File: src/rtl/int_sequencer.sv
// Interrupt sequencer: latches irq rising edges, masks and prioritises them, and runs the
// interrupt/intAck/intDone handshake with nesting; the register block sits on the 8-bit I/O bus.
module int_sequencer #(
  parameter logic [7:0] SEQ_ADDRESS = 8'h00
) (
  input  logic       clk,
  input  logic       reset,
  input  logic [7:0] din,
  input  logic [7:0] address,
  input  logic       w_en,
  input  logic       r_en,
  output logic [7:0] dout,
  output logic       interrupt,
  output logic [1:0] irqNum,
  input  logic       intAck,
  input  logic       intDone,
  input  logic       irq_0,
  input  logic       irq_1,
  input  logic       irq_2,
  input  logic       irq_3
);

  localparam logic [7:0] OFS_CTRL    = 8'd0;
  localparam logic [7:0] OFS_MASK    = 8'd1;
  localparam logic [7:0] OFS_PENDING = 8'd2;
  localparam logic [7:0] OFS_INSVC   = 8'd3;
  localparam logic [7:0] OFS_STATUS  = 8'd4;

  typedef enum logic [1:0] {
    IDLE   = 2'd0,
    ASSERT = 2'd1,
    ACKED  = 2'd2
  } state_t;

  state_t     state_q, state_d;
  logic       enable_q, enable_d;
  logic [3:0] mask_q, mask_d;
  logic [3:0] pending_q, pending_d;
  logic [3:0] in_service_q, in_service_d;
  logic [3:0] irq_prev_q, irq_prev_d;
  logic [1:0] irq_num_q, irq_num_d;
  logic       interrupt_q, interrupt_d;
  logic [7:0] dout_q, dout_d;

  logic [3:0] irq_vec, irq_rise, w1c_bits, ack_bit, done_bit;
  logic [3:0] eligible, allowed, serviceable;
  logic [7:0] offset, rd_data;
  logic       wr_ctrl, wr_mask, wr_pend, ack_fire, withdraw, any_svc;
  logic [1:0] svc_idx;
  logic [3:0] unused_din;

  assign unused_din = din[7:4];

  function automatic logic [3:0] lowest_onehot(input logic [3:0] v);
    return v & (~v + 4'd1);
  endfunction

  function automatic logic [1:0] lowest_idx(input logic [3:0] v);
    if (v[0])      return 2'd0;
    else if (v[1]) return 2'd1;
    else if (v[2]) return 2'd2;
    else           return 2'd3;
  endfunction

  always_comb begin
    irq_vec  = {irq_3, irq_2, irq_1, irq_0};
    irq_rise = irq_vec & ~irq_prev_q;
    offset   = address - SEQ_ADDRESS;
    wr_ctrl  = w_en && (offset == OFS_CTRL);
    wr_mask  = w_en && (offset == OFS_MASK);
    wr_pend  = w_en && (offset == OFS_PENDING);
    w1c_bits = wr_pend ? din[3:0] : 4'b0000;
    eligible = pending_q & mask_q & {4{enable_q}};
    // Bits strictly below the highest-priority in-service bit; all ones when nothing is in service.
    allowed     = lowest_onehot(in_service_q) - 4'd1;
    serviceable = eligible & allowed;
    any_svc     = |serviceable;
    svc_idx     = lowest_idx(serviceable);
  end

  always_comb begin
    state_d     = state_q;
    irq_num_d   = irq_num_q;
    interrupt_d = interrupt_q;
    enable_d    = wr_ctrl ? din[0] : enable_q;
    mask_d      = wr_mask ? din[3:0] : mask_q;
    irq_prev_d  = irq_vec;
    ack_fire    = (state_q == ASSERT) && intAck;
    ack_bit     = ack_fire ? (4'b0001 << irq_num_q) : 4'b0000;
    done_bit    = intDone ? lowest_onehot(in_service_q) : 4'b0000;
    // A fresh edge wins over a same-cycle clear of the same bit.
    pending_d    = (pending_q & ~(w1c_bits | ack_bit)) | irq_rise;
    in_service_d = (in_service_q & ~done_bit) | ack_bit;
    withdraw     = !(pending_d[irq_num_q] && mask_d[irq_num_q] && enable_d);

    case (state_q)
      IDLE: begin
        if (any_svc) begin
          state_d     = ASSERT;
          irq_num_d   = svc_idx;
          interrupt_d = 1'b1;
        end
      end
      ASSERT: begin
        if (ack_fire) begin
          state_d     = ACKED;
          interrupt_d = 1'b0;
        end else if (withdraw) begin
          state_d     = IDLE;
          interrupt_d = 1'b0;
        end
      end
      ACKED: begin
        state_d = IDLE;
      end
      default: begin
        state_d     = IDLE;
        interrupt_d = 1'b0;
      end
    endcase
  end

  always_comb begin
    rd_data = 8'h00;
    case (offset)
      OFS_CTRL:    rd_data = {7'b0, enable_q};
      OFS_MASK:    rd_data = {4'b0, mask_q};
      OFS_PENDING: rd_data = {4'b0, pending_q};
      OFS_INSVC:   rd_data = {4'b0, in_service_q};
      OFS_STATUS:  rd_data = {3'b0, state_q, interrupt_q, irq_num_q};
      default:     rd_data = 8'h00;
    endcase
    dout_d = r_en ? rd_data : dout_q;
  end

  always_ff @(posedge clk or negedge reset) begin
    if (!reset) begin
      state_q      <= IDLE;
      enable_q     <= 1'b0;
      mask_q       <= 4'b0000;
      pending_q    <= 4'b0000;
      in_service_q <= 4'b0000;
      irq_prev_q   <= 4'b0000;
      irq_num_q    <= 2'd0;
      interrupt_q  <= 1'b0;
      dout_q       <= 8'h00;
    end else begin
      state_q      <= state_d;
      enable_q     <= enable_d;
      mask_q       <= mask_d;
      pending_q    <= pending_d;
      in_service_q <= in_service_d;
      irq_prev_q   <= irq_prev_d;
      irq_num_q    <= irq_num_d;
      interrupt_q  <= interrupt_d;
      dout_q       <= dout_d;
    end
  end

  assign dout      = dout_q;
  assign interrupt = interrupt_q;
  assign irqNum    = irq_num_q;

endmodule

File: config.mk
export PLATFORM = asap7
export DESIGN_NAME = int_sequencer
export DESIGN_NICKNAME = d
export VERILOG_FILES = /design/src/rtl/int_sequencer.sv
export SDC_FILE = /design/constraint.sdc
export NUM_CORES = 1
export LEC_CHECK = 0
export ABC_AREA = 1
export BUFFER_PORTS_ARGS = -buffer_cell BUFx2_ASAP7_75t_R
export CELL_PAD_IN_SITES_DETAIL_PLACEMENT = 1
export CELL_PAD_IN_SITES_GLOBAL_PLACEMENT = 2
export CORE_UTILIZATION = 36
export CORNER = WC
export DETAILED_ROUTE_END_ITERATION = 8
export HOLD_SLACK_MARGIN = 12.0
export PLACE_DENSITY = 0.84
export SYNTH_ARGS = -nofsm -noshare
export SYNTH_HDL_FRONTEND = slang
export SYNTH_SLANG_ARGS = --single-unit
File: constraint.sdc
# times in ps, capacitances in fF
create_clock -name clk -period 441 [get_ports clk]
set_input_delay 22.05 -clock clk [delete_from_list [all_inputs] [get_ports clk]]
set_output_delay 22.05 -clock clk [all_outputs]
set_load 1 [all_outputs]
File: asap7_excerpts/config.mk
# Some lines of asap7/config.mk
# The design's config.mk overrides what is set with ?=.
export DONT_USE_CELLS          = *x1p*_ASAP7* *xp*_ASAP7*
export DONT_USE_CELLS          += SDF* ICG*
export IO_PLACER_H             ?= M4
export IO_PLACER_V             ?= M5
export MIN_ROUTING_LAYER       ?= M2
export MIN_CLK_ROUTING_LAYER   ?= M4
export MAX_ROUTING_LAYER       ?= M7
File: asap7_excerpts/tech.lef
# Some lines of asap7/lef/asap7_tech_1x_201209.lef
LAYER M2
  TYPE ROUTING ;
  DIRECTION HORIZONTAL ;
  WIDTH 0.018 ;
  PITCH 0.045 0.036 ;
END M2
LAYER M3
  TYPE ROUTING ;
  DIRECTION VERTICAL ;
  PITCH 0.036 ;
  WIDTH 0.018 ;
END M3
LAYER M4
  TYPE ROUTING ;
  DIRECTION HORIZONTAL ;
  PITCH 0.048 ;
  WIDTH 0.024 ;
END M4
LAYER M5
  TYPE ROUTING ;
  DIRECTION VERTICAL ;
  PITCH 0.048 ;
  WIDTH 0.024 ;
END M5
LAYER M6
  TYPE ROUTING ;
  DIRECTION HORIZONTAL ;
  PITCH 0.064 ;
  WIDTH 0.032 ;
END M6
LAYER M7
  TYPE ROUTING ;
  DIRECTION VERTICAL ;
  PITCH 0.064 ;
  WIDTH 0.032 ;
  TYPE ROUTING ;
  DIRECTION VERTICAL ;
END M7
# Some lines of asap7/lef/asap7sc7p5t_28_R_1x_220121a.lef
SITE asap7sc7p5t
  CLASS CORE ;
  SIZE 0.054 BY 0.270 ;
END asap7sc7p5t
File: asap7_excerpts/setRC.tcl
# Some lines of asap7/setRC.tcl
# kohm/um and fF/um, for estimates until the routed wires are extracted.
set_layer_rc -layer M2 -resistance 4.62311E-02 -capacitance 1.84542E-01
set_layer_rc -layer M3 -resistance 3.63251E-02 -capacitance 1.53955E-01
set_layer_rc -layer M4 -resistance 2.03083E-02 -capacitance 1.89434E-01
set_layer_rc -layer M5 -resistance 1.93005E-02 -capacitance 1.71593E-01
set_layer_rc -layer M6 -resistance 1.18619E-02 -capacitance 1.76146E-01
set_layer_rc -layer M7 -resistance 1.25311E-02 -capacitance 1.47030E-01
set_wire_rc -signal -resistance 3.23151E-02 -capacitance 1.73323E-01
set_wire_rc -clock -resistance 5.13971E-02 -capacitance 1.44549E-01
File: asap7_excerpts/cells.lib
/* An excerpt, not the whole library; the values are those that the flow read. It holds, for a
   selection of cell families, the type with the most instances after synthesis of run 1. Some cells
   of the worst setup path after synthesis of run 1 are included. Some of that path's arcs have
   their delay table, with only the index points near the path's slews and loads. Further tables are
   examples, with their first few index points only. Units and nominal conditions, the same in each
   file, are given once. Everything else is left out. */
/* asap7/lib/NLDM/asap7sc7p5t_AO_RVT_SS_nldm_211120.lib.gz */
library (asap7sc7p5t_AO_RVT_SS_nldm_211120) {
  delay_model : table_lookup;
  capacitive_load_unit (1,ff);
  leakage_power_unit : "1pW";
  time_unit : "1ps";
  voltage_unit : "1V";
  nom_temperature : 100;
  nom_voltage : 0.63;
  operating_conditions (PVT_0P63V_100C) {
    process : 1;
    temperature : 100;
    voltage : 0.63;
  }
  lu_table_template (delay_template_7x7_x1) {
    variable_1 : input_net_transition;
    variable_2 : total_output_net_capacitance;
  }
  cell (AOI21x1_ASAP7_75t_R) {
    area : 0.11664;
    leakage_power () {
      value : 1808.77;
    }
    pin (Y) {
      direction : output;
      function : "(!A1 * !B) + (!A2 * !B)";
      max_capacitance : 23.04;
      timing () {
        related_pin : "A2";
        timing_sense : negative_unate;
        timing_type : combinational;
        cell_rise (delay_template_7x7_x1) {
          index_1 ("10, 20, 40");
          index_2 ("0.72, 1.44, 2.88");
          values ( \
            "16.2542, 20.8773, 30.0598", \
            "18.8221, 23.4439, 32.6812", \
            "22.8421, 28.1972, 37.7186" \
          );
        }
      }
    }
    pin (A1) {
      direction : input;
      capacitance : 1.02945;
      rise_capacitance : 1.02081;
      fall_capacitance : 1.02945;
    }
    pin (A2) {
      direction : input;
      capacitance : 0.885352;
      rise_capacitance : 0.885352;
      fall_capacitance : 0.883103;
    }
    pin (B) {
      direction : input;
      capacitance : 1.06635;
      rise_capacitance : 1.06635;
      fall_capacitance : 1.06424;
    }
  }
}
/* asap7/lib/NLDM/asap7sc7p5t_INVBUF_RVT_SS_nldm_220122.lib.gz */
library (asap7sc7p5t_INVBUF_RVT_SS_nldm_211120) {
  lu_table_template (delay_template_7x7_x1) {
    variable_1 : input_net_transition;
    variable_2 : total_output_net_capacitance;
  }
  cell (INVx1_ASAP7_75t_R) {
    area : 0.04374;
    leakage_power () {
      value : 707.158;
    }
    pin (Y) {
      direction : output;
      function : "!A";
      max_capacitance : 46.08;
    }
    pin (A) {
      direction : input;
      capacitance : 0.578766;
      rise_capacitance : 0.578766;
      fall_capacitance : 0.578112;
    }
  }
  cell (INVx4_ASAP7_75t_R) {
    area : 0.08748;
    pin (Y) {
      direction : output;
      function : "!A";
      max_capacitance : 184.32;
      timing () {
        related_pin : "A";
        timing_sense : negative_unate;
        timing_type : combinational;
        cell_fall (delay_template_7x7_x1) {
          index_1 ("40, 80, 160");
          index_2 ("2.88, 5.76, 11.52");
          values ( \
            "17.1784, 22.9865, 31.6428", \
            "23.169, 31.2518, 43.417", \
            "31.1597, 42.3885, 59.3723" \
          );
        }
      }
    }
    pin (A) {
      direction : input;
      capacitance : 2.17094;
      rise_capacitance : 2.17094;
      fall_capacitance : 2.16903;
    }
  }
}
/* asap7/lib/NLDM/asap7sc7p5t_SEQ_RVT_SS_nldm_220123.lib */
library (asap7sc7p5t_SEQ_RVT_SS_nldm_220123) {
  power_lut_template (passive_power_template_7x1) {
    variable_1 : input_transition_time;
  }
  cell (DFFASRHQNx1_ASAP7_75t_R) {
    area : 0.37908;
    leakage_power () {
      value : 4004.39;
    }
    pin (QN) {
      direction : output;
      function : "IQN";
      max_capacitance : 46.08;
    }
    pin (CLK) {
      direction : input;
      capacitance : 0.433982;
      rise_capacitance : 0.433982;
      fall_capacitance : 0.433396;
      internal_power () {
        when : "(!D * !RESETN * !SETN * !QN)";
        rise_power (passive_power_template_7x1) {
          index_1 ("5, 10, 20");
          values ( \
            "0.212268, 0.210696, 0.208206" \
          );
        }
      }
    }
    pin (D) {
      direction : input;
      capacitance : 0.527811;
      rise_capacitance : 0.527811;
      fall_capacitance : 0.521693;
    }
    pin (RESETN) {
      direction : input;
      capacitance : 0.704025;
      rise_capacitance : 0.704025;
      fall_capacitance : 0.701066;
    }
    pin (SETN) {
      direction : input;
      capacitance : 1.02641;
      rise_capacitance : 1.02641;
      fall_capacitance : 1.0259;
    }
    ff (IQN,IQNN) {
      clear : "!SETN";
      clocked_on : "CLK";
      next_state : "!D";
      preset : "!RESETN";
    }
  }
}
/* asap7/lib/NLDM/asap7sc7p5t_SIMPLE_RVT_SS_nldm_211120.lib.gz */
library (asap7sc7p5t_SIMPLE_RVT_SS_nldm_211120) {
  lu_table_template (delay_template_7x7_x1) {
    variable_1 : input_net_transition;
    variable_2 : total_output_net_capacitance;
  }
  power_lut_template (power_template_7x7_x1) {
    variable_1 : input_transition_time;
    variable_2 : total_output_net_capacitance;
  }
  cell (AND3x2_ASAP7_75t_R) {
    area : 0.10206;
    pin (Y) {
      direction : output;
      function : "(A * B * C)";
      max_capacitance : 92.16;
      timing () {
        related_pin : "A";
        timing_sense : positive_unate;
        timing_type : combinational;
        cell_fall (delay_template_7x7_x1) {
          index_1 ("20, 40");
          index_2 ("1.44, 2.88");
          values ( \
            "29.6238, 34.0391", \
            "36.389, 40.8292" \
          );
        }
      }
    }
    pin (A) {
      direction : input;
      capacitance : 0.548068;
      rise_capacitance : 0.547896;
      fall_capacitance : 0.548068;
    }
    pin (B) {
      direction : input;
      capacitance : 0.509482;
      rise_capacitance : 0.509482;
      fall_capacitance : 0.499963;
    }
    pin (C) {
      direction : input;
      capacitance : 0.542222;
      rise_capacitance : 0.542222;
      fall_capacitance : 0.531635;
    }
  }
  cell (NAND2x1_ASAP7_75t_R) {
    area : 0.08748;
    leakage_power () {
      value : 1019.9;
    }
    pin (Y) {
      direction : output;
      function : "(!A) + (!B)";
      max_capacitance : 46.08;
      internal_power () {
        related_pin : "B";
        rise_power (power_template_7x7_x1) {
          index_1 ("5, 10, 20");
          index_2 ("0.72, 1.44, 2.88");
          values ( \
            "0.154834, 0.159677, 0.1632", \
            "0.148475, 0.154539, 0.158739", \
            "0.143537, 0.146808, 0.152931" \
          );
        }
      }
    }
    pin (A) {
      direction : input;
      capacitance : 0.924899;
      rise_capacitance : 0.924899;
      fall_capacitance : 0.89242;
    }
    pin (B) {
      direction : input;
      capacitance : 0.924444;
      rise_capacitance : 0.924352;
      fall_capacitance : 0.924444;
    }
  }
  cell (NOR2x1_ASAP7_75t_R) {
    area : 0.08748;
    leakage_power () {
      value : 1352.53;
    }
    pin (Y) {
      direction : output;
      function : "(!A * !B)";
      max_capacitance : 46.08;
      timing () {
        related_pin : "A";
        timing_sense : negative_unate;
        timing_type : combinational;
        cell_fall (delay_template_7x7_x1) {
          index_1 ("20, 40, 80");
          index_2 ("1.44, 2.88");
          values ( \
            "21.118, 28.2535", \
            "28.3449, 35.9602", \
            "38.8807, 49.1963" \
          );
        }
      }
    }
    pin (A) {
      direction : input;
      capacitance : 0.940205;
      rise_capacitance : 0.913092;
      fall_capacitance : 0.940205;
    }
    pin (B) {
      direction : input;
      capacitance : 0.955654;
      rise_capacitance : 0.955654;
      fall_capacitance : 0.953931;
    }
  }
}
== Use of the excerpt's cells after synthesis of run 1 ==
{| class="wikitable"
|+ Cells by type
! library cell !! count !! total area (µm²)
|-
| INVx1 || 37 || 1.618
|-
| DFFASRHQNx1 || 27 || 10.235
|-
| NAND2x1 || 23 || 2.012
|-
| NOR2x1 || 17 || 1.487
|-
| AOI21x1 || 15 || 1.750
|-
| AND3x2 || 1 || 0.102
|-
| INVx4 || 1 || 0.087
|-
| types not in the excerpt (25) || 77 || 8.821
|-
| total || 198 || 26.113
|}

== Worst setup path after synthesis of run 1, arc by arc ==
No wires, ideal clock.

* Path kind: reg-to-reg
* Clock arrival at the launching flip-flop: 0.0 ps

{| class="wikitable"
|+ Arcs
! library cell !! arc !! edge in and out !! slew at the input (ps) !! output load (fF) !! cell delay (ps) !! output arrival (ps)
|-
| DFFASRHQNx1 || CLK -> QN || rise -> rise || 0.0 || 5.29 || 113.8 || 113.8
|-
| INVx4 || A -> Y || rise -> fall || 94.5 || 3.01 || 25.0 || 138.8
|-
| AND3x2 || A -> Y || fall -> fall || 27.6 || 2.17 || 34.4 || 173.3
|-
| BUFx12f || A -> Y || fall -> fall || 19.5 || 5.07 || 28.5 || 201.7
|-
| AOI21x1 || A2 -> Y || fall -> rise || 12.2 || 1.17 || 19.7 || 221.4
|-
| OAI21x1 || B -> Y || rise -> fall || 37.5 || 1.81 || 26.7 || 248.1
|-
| AOI21x1 || A2 -> Y || fall -> rise || 29.9 || 0.91 || 22.2 || 270.3
|-
| NOR2x1 || A -> Y || rise -> fall || 28.8 || 1.73 || 25.8 || 296.1
|-
| NAND2x2 || A -> Y || fall -> rise || 28.0 || 1.81 || 24.2 || 320.2
|-
| AOI21x1 || A2 -> Y || rise -> fall || 26.7 || 0.87 || 16.8 || 337.0
|-
| OAI21x1 || A2 -> Y || fall -> rise || 23.3 || 0.53 || 18.3 || 355.3
|}

* Data arrival time: 355.3 ps
* Data required time: 402.2 ps
* Setup slack: 46.8 ps

==> results.cfg, run 1 <==
[route]
vias = 1976
wl_um = 535
wl_per_cell_um = 1.52
drc = 0
first_pass_iters = 3
vias_per_cell = 5.61
drtIter0Drc = 39
ant_nets = 0

[logic_synthesis]
syn_avg_cell_area_um2 = 0.132
synthesis.area_um2 = 26.1
synth.distinct_cells = 32
synth-seq-cells = 27
syn_inst = 198
seq_area_frac_synth = 0.392
yosys_warnings = 1

[timing]
fin_crit_ps = 411
relSlewSlack = 0.443
fmax_ghz = 2.43
period_share = 0.932
rsz0062_at_grt = false
fin_setup_tns_ps = 0
setup_ws_ps = 29.8
setup_viol_count_final = 0
tightestPinTransition_ps = 178
finalHoldViolations = 0
clock_skew_ps = 7.42
final_max_slew_viol_count = 0

[placement]
dp_hpwl_um = 430
gp_congestion = 0.544
dpl-instance-area_um2 = 30.7
dp_slack_ps = 39.5
portBuffers = 29

[cells_and_area]
diodes = 0
fillers = 524
nNetsFinal = 317
multiInputGateArea_um2 = 13.0
final_area_um2 = 33.6
area_growth_pct = 28.6
seq_area_um2 = 10.2
drive_gt1_frac = 0.338

[power]
p_leak_nw = 331
pwr-share-clk = 0.220
switchingPower_uw = 43.3
ir_drop_mv = 0.987
p_per_area_nw_per_um2 = 3260
power_frac_comb = 0.349
sw_frac_of_total = 0.395
p_seq_frac = 0.431
power.internal_uw = 66.0

[hold_path]
worst_hold_path_type = in -> async

[setup_path]
startpoint_type = register
path_class = reg -> reg
worstPathMaxFanout = 4
worst_ep_arrival_time_ps = 461
end_kind = register
required_ps = 491

[cts]
clkLatencyLatePin_ps = 77
cts_sinks = 27
cts_root_buf = BUFx2
postCtsSetupRepairBufs = 0
path_clk_slew_ps = 69
clockBufferDepth = 2
htreeDepth = 1
cts_tree = done
cts_made_buffers = 3

[die]
io_pins = 37
num_rows = 31
die_width_um = 10.5
die_h_um = 10.5
dieArea_um2 = 111
initial_core_util = 0.368
core_area_um2 = 71.0

[job]
drv_cap = 0

[global_routing]
grt_max_degree = 28
grt_pass1_wl_um = 883
grt_remaining_overflow = 0
grt_pass1_vias = 1926
grtUsageTotal = 0.0625

[run_status]
status = finished, final reports clean
-- per-stage QoR --
| step | total power [mW] | instances | hold WS (ps) | util |
|---|---|---|---|---|
| 3_3_place_gp | 0.0826 | 313 | 31.8 | 0.433 |
| 2_1_floorplan | 0.0729 | 226 | -6.20 | - |
| 4_1_cts | 0.110 | 351 | 12.2 | 0.472 |
| 6_report | 0.110 | 352 | 7.96 | 0.473 |
| 5_1_grt | 0.114 | 352 | 13.8 | 0.473 |
| 3_5_place_dp | 0.0830 | 313 | 31.9 | 0.433 |
-- area by class of cell --
| class | count | area share |
|---|---|---|
| Multi-Input combinational cell | 119 | 0.387 |
| Sequential cell | 27 | 0.305 |
| Clock buffer | 4 | 0.00868 |
| Inverter | 43 | 0.0612 |
| Timing Repair Buffer | 67 | 0.145 |
| Tap cell | 62 | 0.0538 |
| Tie cell | 30 | 0.0391 |
-- synthesized netlist by cell type --
master | number | area share
AO221x1 | 1 | 0.0056
NAND2x2 | 4 | 0.022
AOI221x1 | 1 | 0.0078
NOR2x2 | 2 | 0.011
BUFx12f | 1 | 0.010
AND4x1 | 3 | 0.012
AOI21x1 | 15 | 0.067
NAND3x2 | 2 | 0.022
AND2x2 | 4 | 0.013
TIELOx1 | 1 | 0.0017
BUFx2 | 5 | 0.014
AO22x1 | 1 | 0.0050
AO21x1 | 8 | 0.027
NAND3x1 | 4 | 0.025
AND3x2 | 1 | 0.0039
AND3x1 | 3 | 0.010
DFFASRHQNx1 | 27 | 0.39
OA21x2 | 8 | 0.031
OAI21x1 | 11 | 0.049
INVx6 | 1 | 0.0045
BUFx4 | 1 | 0.0039
INVx1 | 37 | 0.062
INVx4 | 1 | 0.0034
AOI22x1 | 5 | 0.028
NOR2x1 | 17 | 0.057
AO32x1 | 2 | 0.0089
OR4x1 | 1 | 0.0039
INVx2 | 4 | 0.0089
OR3x1 | 2 | 0.0067
TIEHIx1 | 1 | 0.0017
NAND2x1 | 23 | 0.077
OR5x1 | 1 | 0.0045
-- final timing paths --
kind                             from  slack [ps]  cells after the start            end
min in group clk           address[2]          14                      4        dout[3]
max                         irqNum[0]          30                      9      interrupt
max in group asynchronous       reset         386                      3        dout[0]
max reg2reg                 irqNum[0]          30                      9      interrupt
min reg2reg                   dout[3]          81                      1        dout[3]
min                             reset           8                      3  irq_prev_q[1]
-- per-layer routing --
layer	track usage	wire length (µm)	vias to the layer above
M7	0	0	-
M6	0	0	0
M5	0.0126	14	0
M4	0.0213	38	20
M3	0.135	280	76
M2	0.132	201	1098
M1	-	-	782
-- layout by cell type (no fill, tap or decap) --
cell,count
AND2x2,4
AND3x1,3
AND3x2,1
AND4x1,3
AO21x1,8
AO221x1,1
AO22x1,1
AO32x1,2
AOI21x1,15
AOI221x1,1
AOI22x1,5
BUFx2,71
DFFASRHQNx1,27
INVx1,37
INVx2,4
INVx4,1
INVx6,1
NAND2x1,23
NAND2x2,4
NAND3x1,4
NAND3x2,2
NOR2x1,17
NOR2x2,2
OA21x2,8
OAI21x1,11
OR3x1,2
OR4x1,1
OR5x1,1
TIEHIx1,27
TIELOx1,3
-- state kept, by name (all words and copies together), names as in the netlist --
register,count
state_q,2
dout,5
pending_q,4
irqNum,2
irq_prev_q,4
in_service_q,4
interrupt,1
mask_q,4
enable_q,1
-- power by group through the flow --
| stage | sequential (mW) | clock, mW | combinational, mW |
|---|---|---|---|
| floorplan | 0.0480 | 0 | 0.0249 |
| detailed placement | 0.0486 | 0 | 0.0344 |
| finish | 0.0472 | 0.0241 | 0.0383 |
| CTS | 0.0473 | 0.0244 | 0.0383 |
| global placement | 0.0485 | 0 | 0.0340 |
| global route | 0.0476 | 0.0255 | 0.0406 |
-- critical path: stages (launching register included) --
cell and delay, ps:
DFFASRHQNx1 132, INVx2 37, NOR2x1 36, AOI21x1 28, OAI21x1 29, AOI21x1 23
NOR2x1 29, NAND2x2 29, AOI21x1 19, OAI21x1 20
-- cell families after synthesis --
logic type | count (synthesis) | share of synthesized area
AND/OR/NAND/NOR | 67 | 0.269
AO/OA/AOI/OAI | 52 | 0.229
buffers and inverters | 50 | 0.107
flip-flops | 27 | 0.392
other | 2 | 0.00335
-- timing repair --
| item | 4_1_cts | 5_1_grt |
|---|---|---|
| hold endpoints to repair | 49 | 1 |
| hold buffers | 34 | 1 |
| resized for setup | 0 | 0 |
No activity file was read; power rests on OpenSTA's default activity.
==> inputs of run 2 (changes only) <==
--- a/config.mk
+++ b/config.mk
@@ -6,12 +6,14 @@
 export NUM_CORES = 1
 export LEC_CHECK = 0
 export ABC_AREA = 1
+export ABC_CLOCK_PERIOD_IN_PS = 441
 export BUFFER_PORTS_ARGS = -buffer_cell BUFx2_ASAP7_75t_R
 export CELL_PAD_IN_SITES_DETAIL_PLACEMENT = 1
 export CELL_PAD_IN_SITES_GLOBAL_PLACEMENT = 2
 export CORE_UTILIZATION = 36
 export CORNER = WC
 export DETAILED_ROUTE_END_ITERATION = 8
+export GPL_TIMING_DRIVEN = 0
 export HOLD_SLACK_MARGIN = 12.0
 export PLACE_DENSITY = 0.84
 export SYNTH_ARGS = -nofsm -noshare
==> run 2 against run 1 <==
- worst setup slack got worse by 12 ps
- register-to-register slack got worse by 12 ps
- critical path depth increased by 1
- largest power group unchanged
==> results.cfg, run 2 (same netlist as run 1, synthesis figures left out) <==
[route]
vias_per_cell = 5.49
wl_per_cell_um = 1.53
wl_um = 542
m2Wirelength_um = 211
drtIter0Drc = 51
ant_nets = 0
first_pass_iters = 4
drc = 0
vias = 1950
dr_wl_m3_um = 278
wl_m4_um = 35

[cells_and_area]
fin_cells = 355
largest_reg_flops = 5
diodes = 0
fillers = 511
area_growth_pct = 30.8
final_common_cell = BUFx2
drive_gt1_frac = 0.345
final_cell_mix = 71 x BUFx2, 37 x INVx1, 27 x DFFASRHQNx1, 27 x TIEHIx1, 23 x NAND2x1
post-route-util = 0.481
nNetsFinal = 320

[die]
die_h_um = 10.5
die_width_um = 10.5
num_rows = 31
io_pins = 37
dieArea_um2 = 111
initial_core_util = 0.368
core_area_um2 = 71.0

[global_routing]
grt_remaining_overflow = 0
grt_pass1_vias = 1939
grtUsageTotal = 0.0620
grt_pass1_wl_um = 872
grt_max_degree = 28

[run_status]
status = finished, final reports clean

[power]
p_leak_nw = 357
ir_drop_mv = 1.18
p_per_area_nw_per_um2 = 3410

[timing]
final_max_slew_viol_count = 0
fin_setup_tns_ps = 0
setup_ws_ps = 18.0
clock_skew_ps = 8.78
finalHoldViolations = 0
setup_viol_count_final = 0
tightestPinTransition_ps = 182
rsz0062_at_grt = false
relSlewSlack = 0.432
fmax_ghz = 2.36
period_share = 0.959
fin_crit_ps = 423

[setup_path]
crit_slowest_cell = DFFASRHQNx1
end_kind = register
crit_start = state_q[0]
r2r_cells = 10
rr_endpoint = interrupt
critPathMaxStageDelay_ps = 136
rr_startpoint = state_q[0]
r2r_slack_ps = 18
required_ps = 500
cp_cell_sequence = INVx4, AND3x2, BUFx12f, AOI21x1, OAI21x1, AOI21x1, NOR2x1, NAND2x2, AOI21x1, OAI21x1
worstPathMaxFanout = 7
worst_ep_arrival_time_ps = 482
crit_path_frequent_cell = AOI21x1
crit_path_end = interrupt
startpoint_type = register
path_class = reg -> reg

[job]
drv_cap = 0

[cts]
path_clk_slew_ps = 76
clockBufferDepth = 2
htreeDepth = 1
cts_resized = 0
clkLatencyLatePin_ps = 79
cts_sinks = 27
cts_root_buf = BUFx2
cts_tree = done
cts_made_buffers = 3

[placement]
dp_cells = 316
dp_hpwl_um = 432
gp_congestion = 0.544
dp_slack_ps = 16.8
portBuffers = 28

[hold_path]
worst_hold_path_type = in -> reg
==> run 2: worst min path at each step <==
stage,cells past startpoint,end,start
final,4,dout[3],address[2]
after global routing,4,dout[3],address[2]
after CTS,4,dout[3],address[2]
after detailed placement,1,irq_prev_q[2],irq_2
after global placement,1,irq_prev_q[0],irq_0
after floorplan,0,dout[0],reset
==> run 2: final cells by class <==
type	count	area (µm²)	area share
multi-input combinational	119	13.0	0.381
buffer	7	0.729	0.0213
timing repair buffer	63	4.59	0.134
tap	62	1.81	0.0529
tie	30	1.31	0.0384
inverter	43	2.06	0.0602
clock buffer	4	0.423	0.0124
sequential	27	10.2	0.300
==> run 2: repair_timing <==
| action | 4_1_cts | 5_1_grt |
|---|---|---|
| endpoints found under the setup margin | 0 | 1 |
| setup buffers | 0 | 1 |
| hold buffers | 34 | 0 |
| hold endpoints to repair | 49 | 0 |
==> run 2: power breakdown <==
group          internal, mW  leakage [nW]  switching [mW]
sequential           0.0432          59.3         0.00403
combinational        0.0158           290          0.0223
clock                0.0130          7.07          0.0178
==> run 2: critical path, delay by kind of cell (launching register included) <==
| family | cells | cell delay (ps) |
|---|---|---|
| AOI/OAI and AO/OA | 5 | 113 |
| buffers and inverters | 2 | 57 |
| DFF | 1 | 136 |
| and+or+nand+nor | 3 | 93 |
==> run 2: per-stage QoR <==
stage                     hold slack (ps)  power (mW)  area (µm²)
final                                10.4       0.117        34.2
after global routing                 12.6       0.121        34.2
after CTS                            13.8       0.117        34.1
after detailed placement             32.0      0.0835        31.2
after global placement               31.8      0.0832        31.2
after floorplan                     -6.20      0.0729        27.3
==> run 2: metal layers <==
metal / global-route usage / up-vias / part of all wire
M7: 0 / - / 0
M6: 0 / 0 / 0
M5: 0.0176 / 0 / 0.031
M4: 0.0158 / 23 / 0.065
M3: 0.133 / 74 / 0.51
M2: 0.133 / 1065 / 0.39
M1: - / 788 / -
==> inputs of run 3 (changes only) <==
--- a/config.mk
+++ b/config.mk
@@ -6,7 +6,7 @@
 export NUM_CORES = 1
 export LEC_CHECK = 0
 export ABC_AREA = 1
-export ABC_CLOCK_PERIOD_IN_PS = 441
+export ABC_CLOCK_PERIOD_IN_PS = 420
 export BUFFER_PORTS_ARGS = -buffer_cell BUFx2_ASAP7_75t_R
 export CELL_PAD_IN_SITES_DETAIL_PLACEMENT = 1
 export CELL_PAD_IN_SITES_GLOBAL_PLACEMENT = 2
@@ -16,6 +16,7 @@
 export GPL_TIMING_DRIVEN = 0
 export HOLD_SLACK_MARGIN = 12.0
 export PLACE_DENSITY = 0.84
+export RECOVER_POWER = 100
 export SYNTH_ARGS = -nofsm -noshare
 export SYNTH_HDL_FRONTEND = slang
 export SYNTH_SLANG_ARGS = --single-unit
==> constraint.sdc (replaced) <==
# times in ps, capacitances in fF
create_clock -name clk -period 420 [get_ports clk]
set_input_delay 21 -clock clk [delete_from_list [all_inputs] [get_ports clk]]
set_output_delay 21 -clock clk [all_outputs]
set_load 1 [all_outputs]
==> run 3 against run 2 <==
- cell area is 0.85% higher
- die area unchanged
- clock power up 4%
- utilization rose by 0.41 points
- via count up 0.56%
- clock skew rose by 0.84 ps
- worst hold slack better by 5.7 ps
- worst setup slack better by 3.4 ps
- sequential share of layout area decreased by 0.25 points
- global-route usage about the same
- clock-buffer cell count did not move
- register-to-register slack better by 3 ps
==> results.cfg, run 3 (same netlist as run 1, synthesis figures left out) <==
[placement]
dp_slack_ps = -4.18
dpl-instance-area_um2 = 31.2
portBuffers = 28
dp_hpwl_um = 432
dp_cells = 316
gp_congestion = 0.544

[cells_and_area]
fin_cells = 359
final_area_um2 = 34.5
post-route-util = 0.486
diodes = 0
final_common_cell = BUFx2
fillers = 513
area_growth_pct = 31.9
largest_reg_flops = 5
final_cell_mix = 74 x BUFx2, 38 x INVx1, 27 x DFFASRHQNx1, 27 x TIEHIx1, 23 x NAND2x1
drive_gt1_frac = 0.350
nNetsFinal = 324

[die]
dieArea_um2 = 111
initial_core_util = 0.368
num_rows = 31
io_pins = 37
core_area_um2 = 71.0
die_width_um = 10.5
die_h_um = 10.5

[cts]
clkLatencyLatePin_ps = 79
htreeDepth = 1
cts_made_buffers = 3
cts_tree = done
cts_sinks = 27
clockBufferDepth = 2
cts_resized = 0
path_clk_slew_ps = 75
cts_root_buf = BUFx2

[timing]
fin_setup_tns_ps = 0
final_max_slew_viol_count = 0
tightestPinTransition_ps = 180
hold_ws_ps = 16.1
setup_viol_count_final = 0
setup_ws_ps = 21.5
fin_crit_ps = 399
relSlewSlack = 0.438
fmax_ghz = 2.51
clock_skew_ps = 9.62
rsz0062_at_grt = false
period_share = 0.949
finalHoldViolations = 0

[global_routing]
use_m2 = 0.133
use_m3 = 0.134
grt_remaining_overflow = 0
top_usage_layer = M3
grt_pass1_wl_um = 876
grtUsageTotal = 0.0623
use_m4 = 0.0158
grt_pass1_vias = 1951
grt_max_degree = 28

[setup_path]
crit_slowest_cell = DFFASRHQNx1
critPathMaxStageDelay_ps = 120
r2r_slack_ps = 21
path_class = reg -> reg
crit_path_frequent_cell = AOI21x1
r2r_cells = 10
cp_cell_sequence = INVx4, AND3x2, BUFx12f, AOI21x1, OAI21x1, AOI21x1, NOR2x1, NAND2x2, AOI21x1, OAI21x1
startpoint_type = register
worst_ep_arrival_time_ps = 458
rr_endpoint = interrupt
required_ps = 479
cpLargestDelayFamily = flip-flops
rr_startpoint = state_q[0]
end_kind = register
worstPathMaxFanout = 7
path_buf_inv = 2

[route]
wl_um = 546
ant_nets = 0
drc = 0
first_pass_iters = 3
vias = 1961
vias_per_cell = 5.46
drtIter0Drc = 45
wl_per_cell_um = 1.52

[power]
ir_drop_mv = 1.24
p_leak_nw = 362
finalPower_uw = 123
p_per_area_nw_per_um2 = 3580

[hold_path]
min_to = dout[3]
hp-start = address[3]
hold_depth = 5
worst_hold_path_type = in -> reg

[run_status]
status = finished, final reports clean

[job]
drv_cap = 0
==> run 3: cell count changes in the layout (fill, tap and decap cells not counted), sizes merged <==
cell	before	now
BUF	74	78
==> run 3: worst max-delay path by stage <==
stage                           from        end  slack (ps)  cells after the start
final                     state_q[0]  interrupt          21                     10
after global routing      state_q[0]  interrupt           6                     10
after CTS                  irqNum[0]  interrupt          12                      9
after detailed placement  state_q[0]  interrupt          -4                     10
after global placement    state_q[0]  interrupt          -3                     10
after floorplan           state_q[0]  interrupt          26                     10
==> run 3: metal layers <==
| metal | vias to the layer above | wire (µm) |
|---|---|---|
| M4 | 23 | 33 |
| M7 | - | 0 |
| M6 | 0 | 0 |
| M2 | 1076 | 214 |
| M5 | 0 | 15 |
| M3 | 66 | 282 |
| M1 | 796 | - |
==> run 3: where the power goes <==
part / leakage (nW) / switching [mW] / total, mW / internal, mW
sequential: 59.3 / 0.00225 / 0.0477 / 0.0454
clock: 7.07 / 0.0184 / 0.0321 / 0.0137
combinational: 295 / 0.0257 / 0.0437 / 0.0178
total: 362 / 0.0463 / 0.123 / 0.0768
==> run 3: cell type report <==
class	instances	area, µm²	share of cell area
Sequential cell	27	10.2	0.297
Tap cell	62	1.81	0.0525
Multi-Input combinational cell	119	13.0	0.377
Buffer	7	0.729	0.0212
Inverter	43	2.04	0.0592
Tie cell	30	1.31	0.0381
Clock buffer	4	0.423	0.0123
Timing Repair Buffer	67	4.90	0.142
==> run 3: worst register-to-register path, stage by stage, from the launching register on <==
cell and delay (ps):
DFFASRHQNx1 120, INVx4 23, AND3x2 34, BUFx12f 29, AOI21x1 23, OAI21x1 28
AOI21x1 24, NOR2x1 28, NAND2x2 30, AOI21x1 20, OAI21x1 20
==> run 3: repair_timing <==
action,in CTS,in global routing
hold endpoints to repair,49,1
setup endpoints to repair,2,1
hold buffers,34,1
setup buffers,2,2
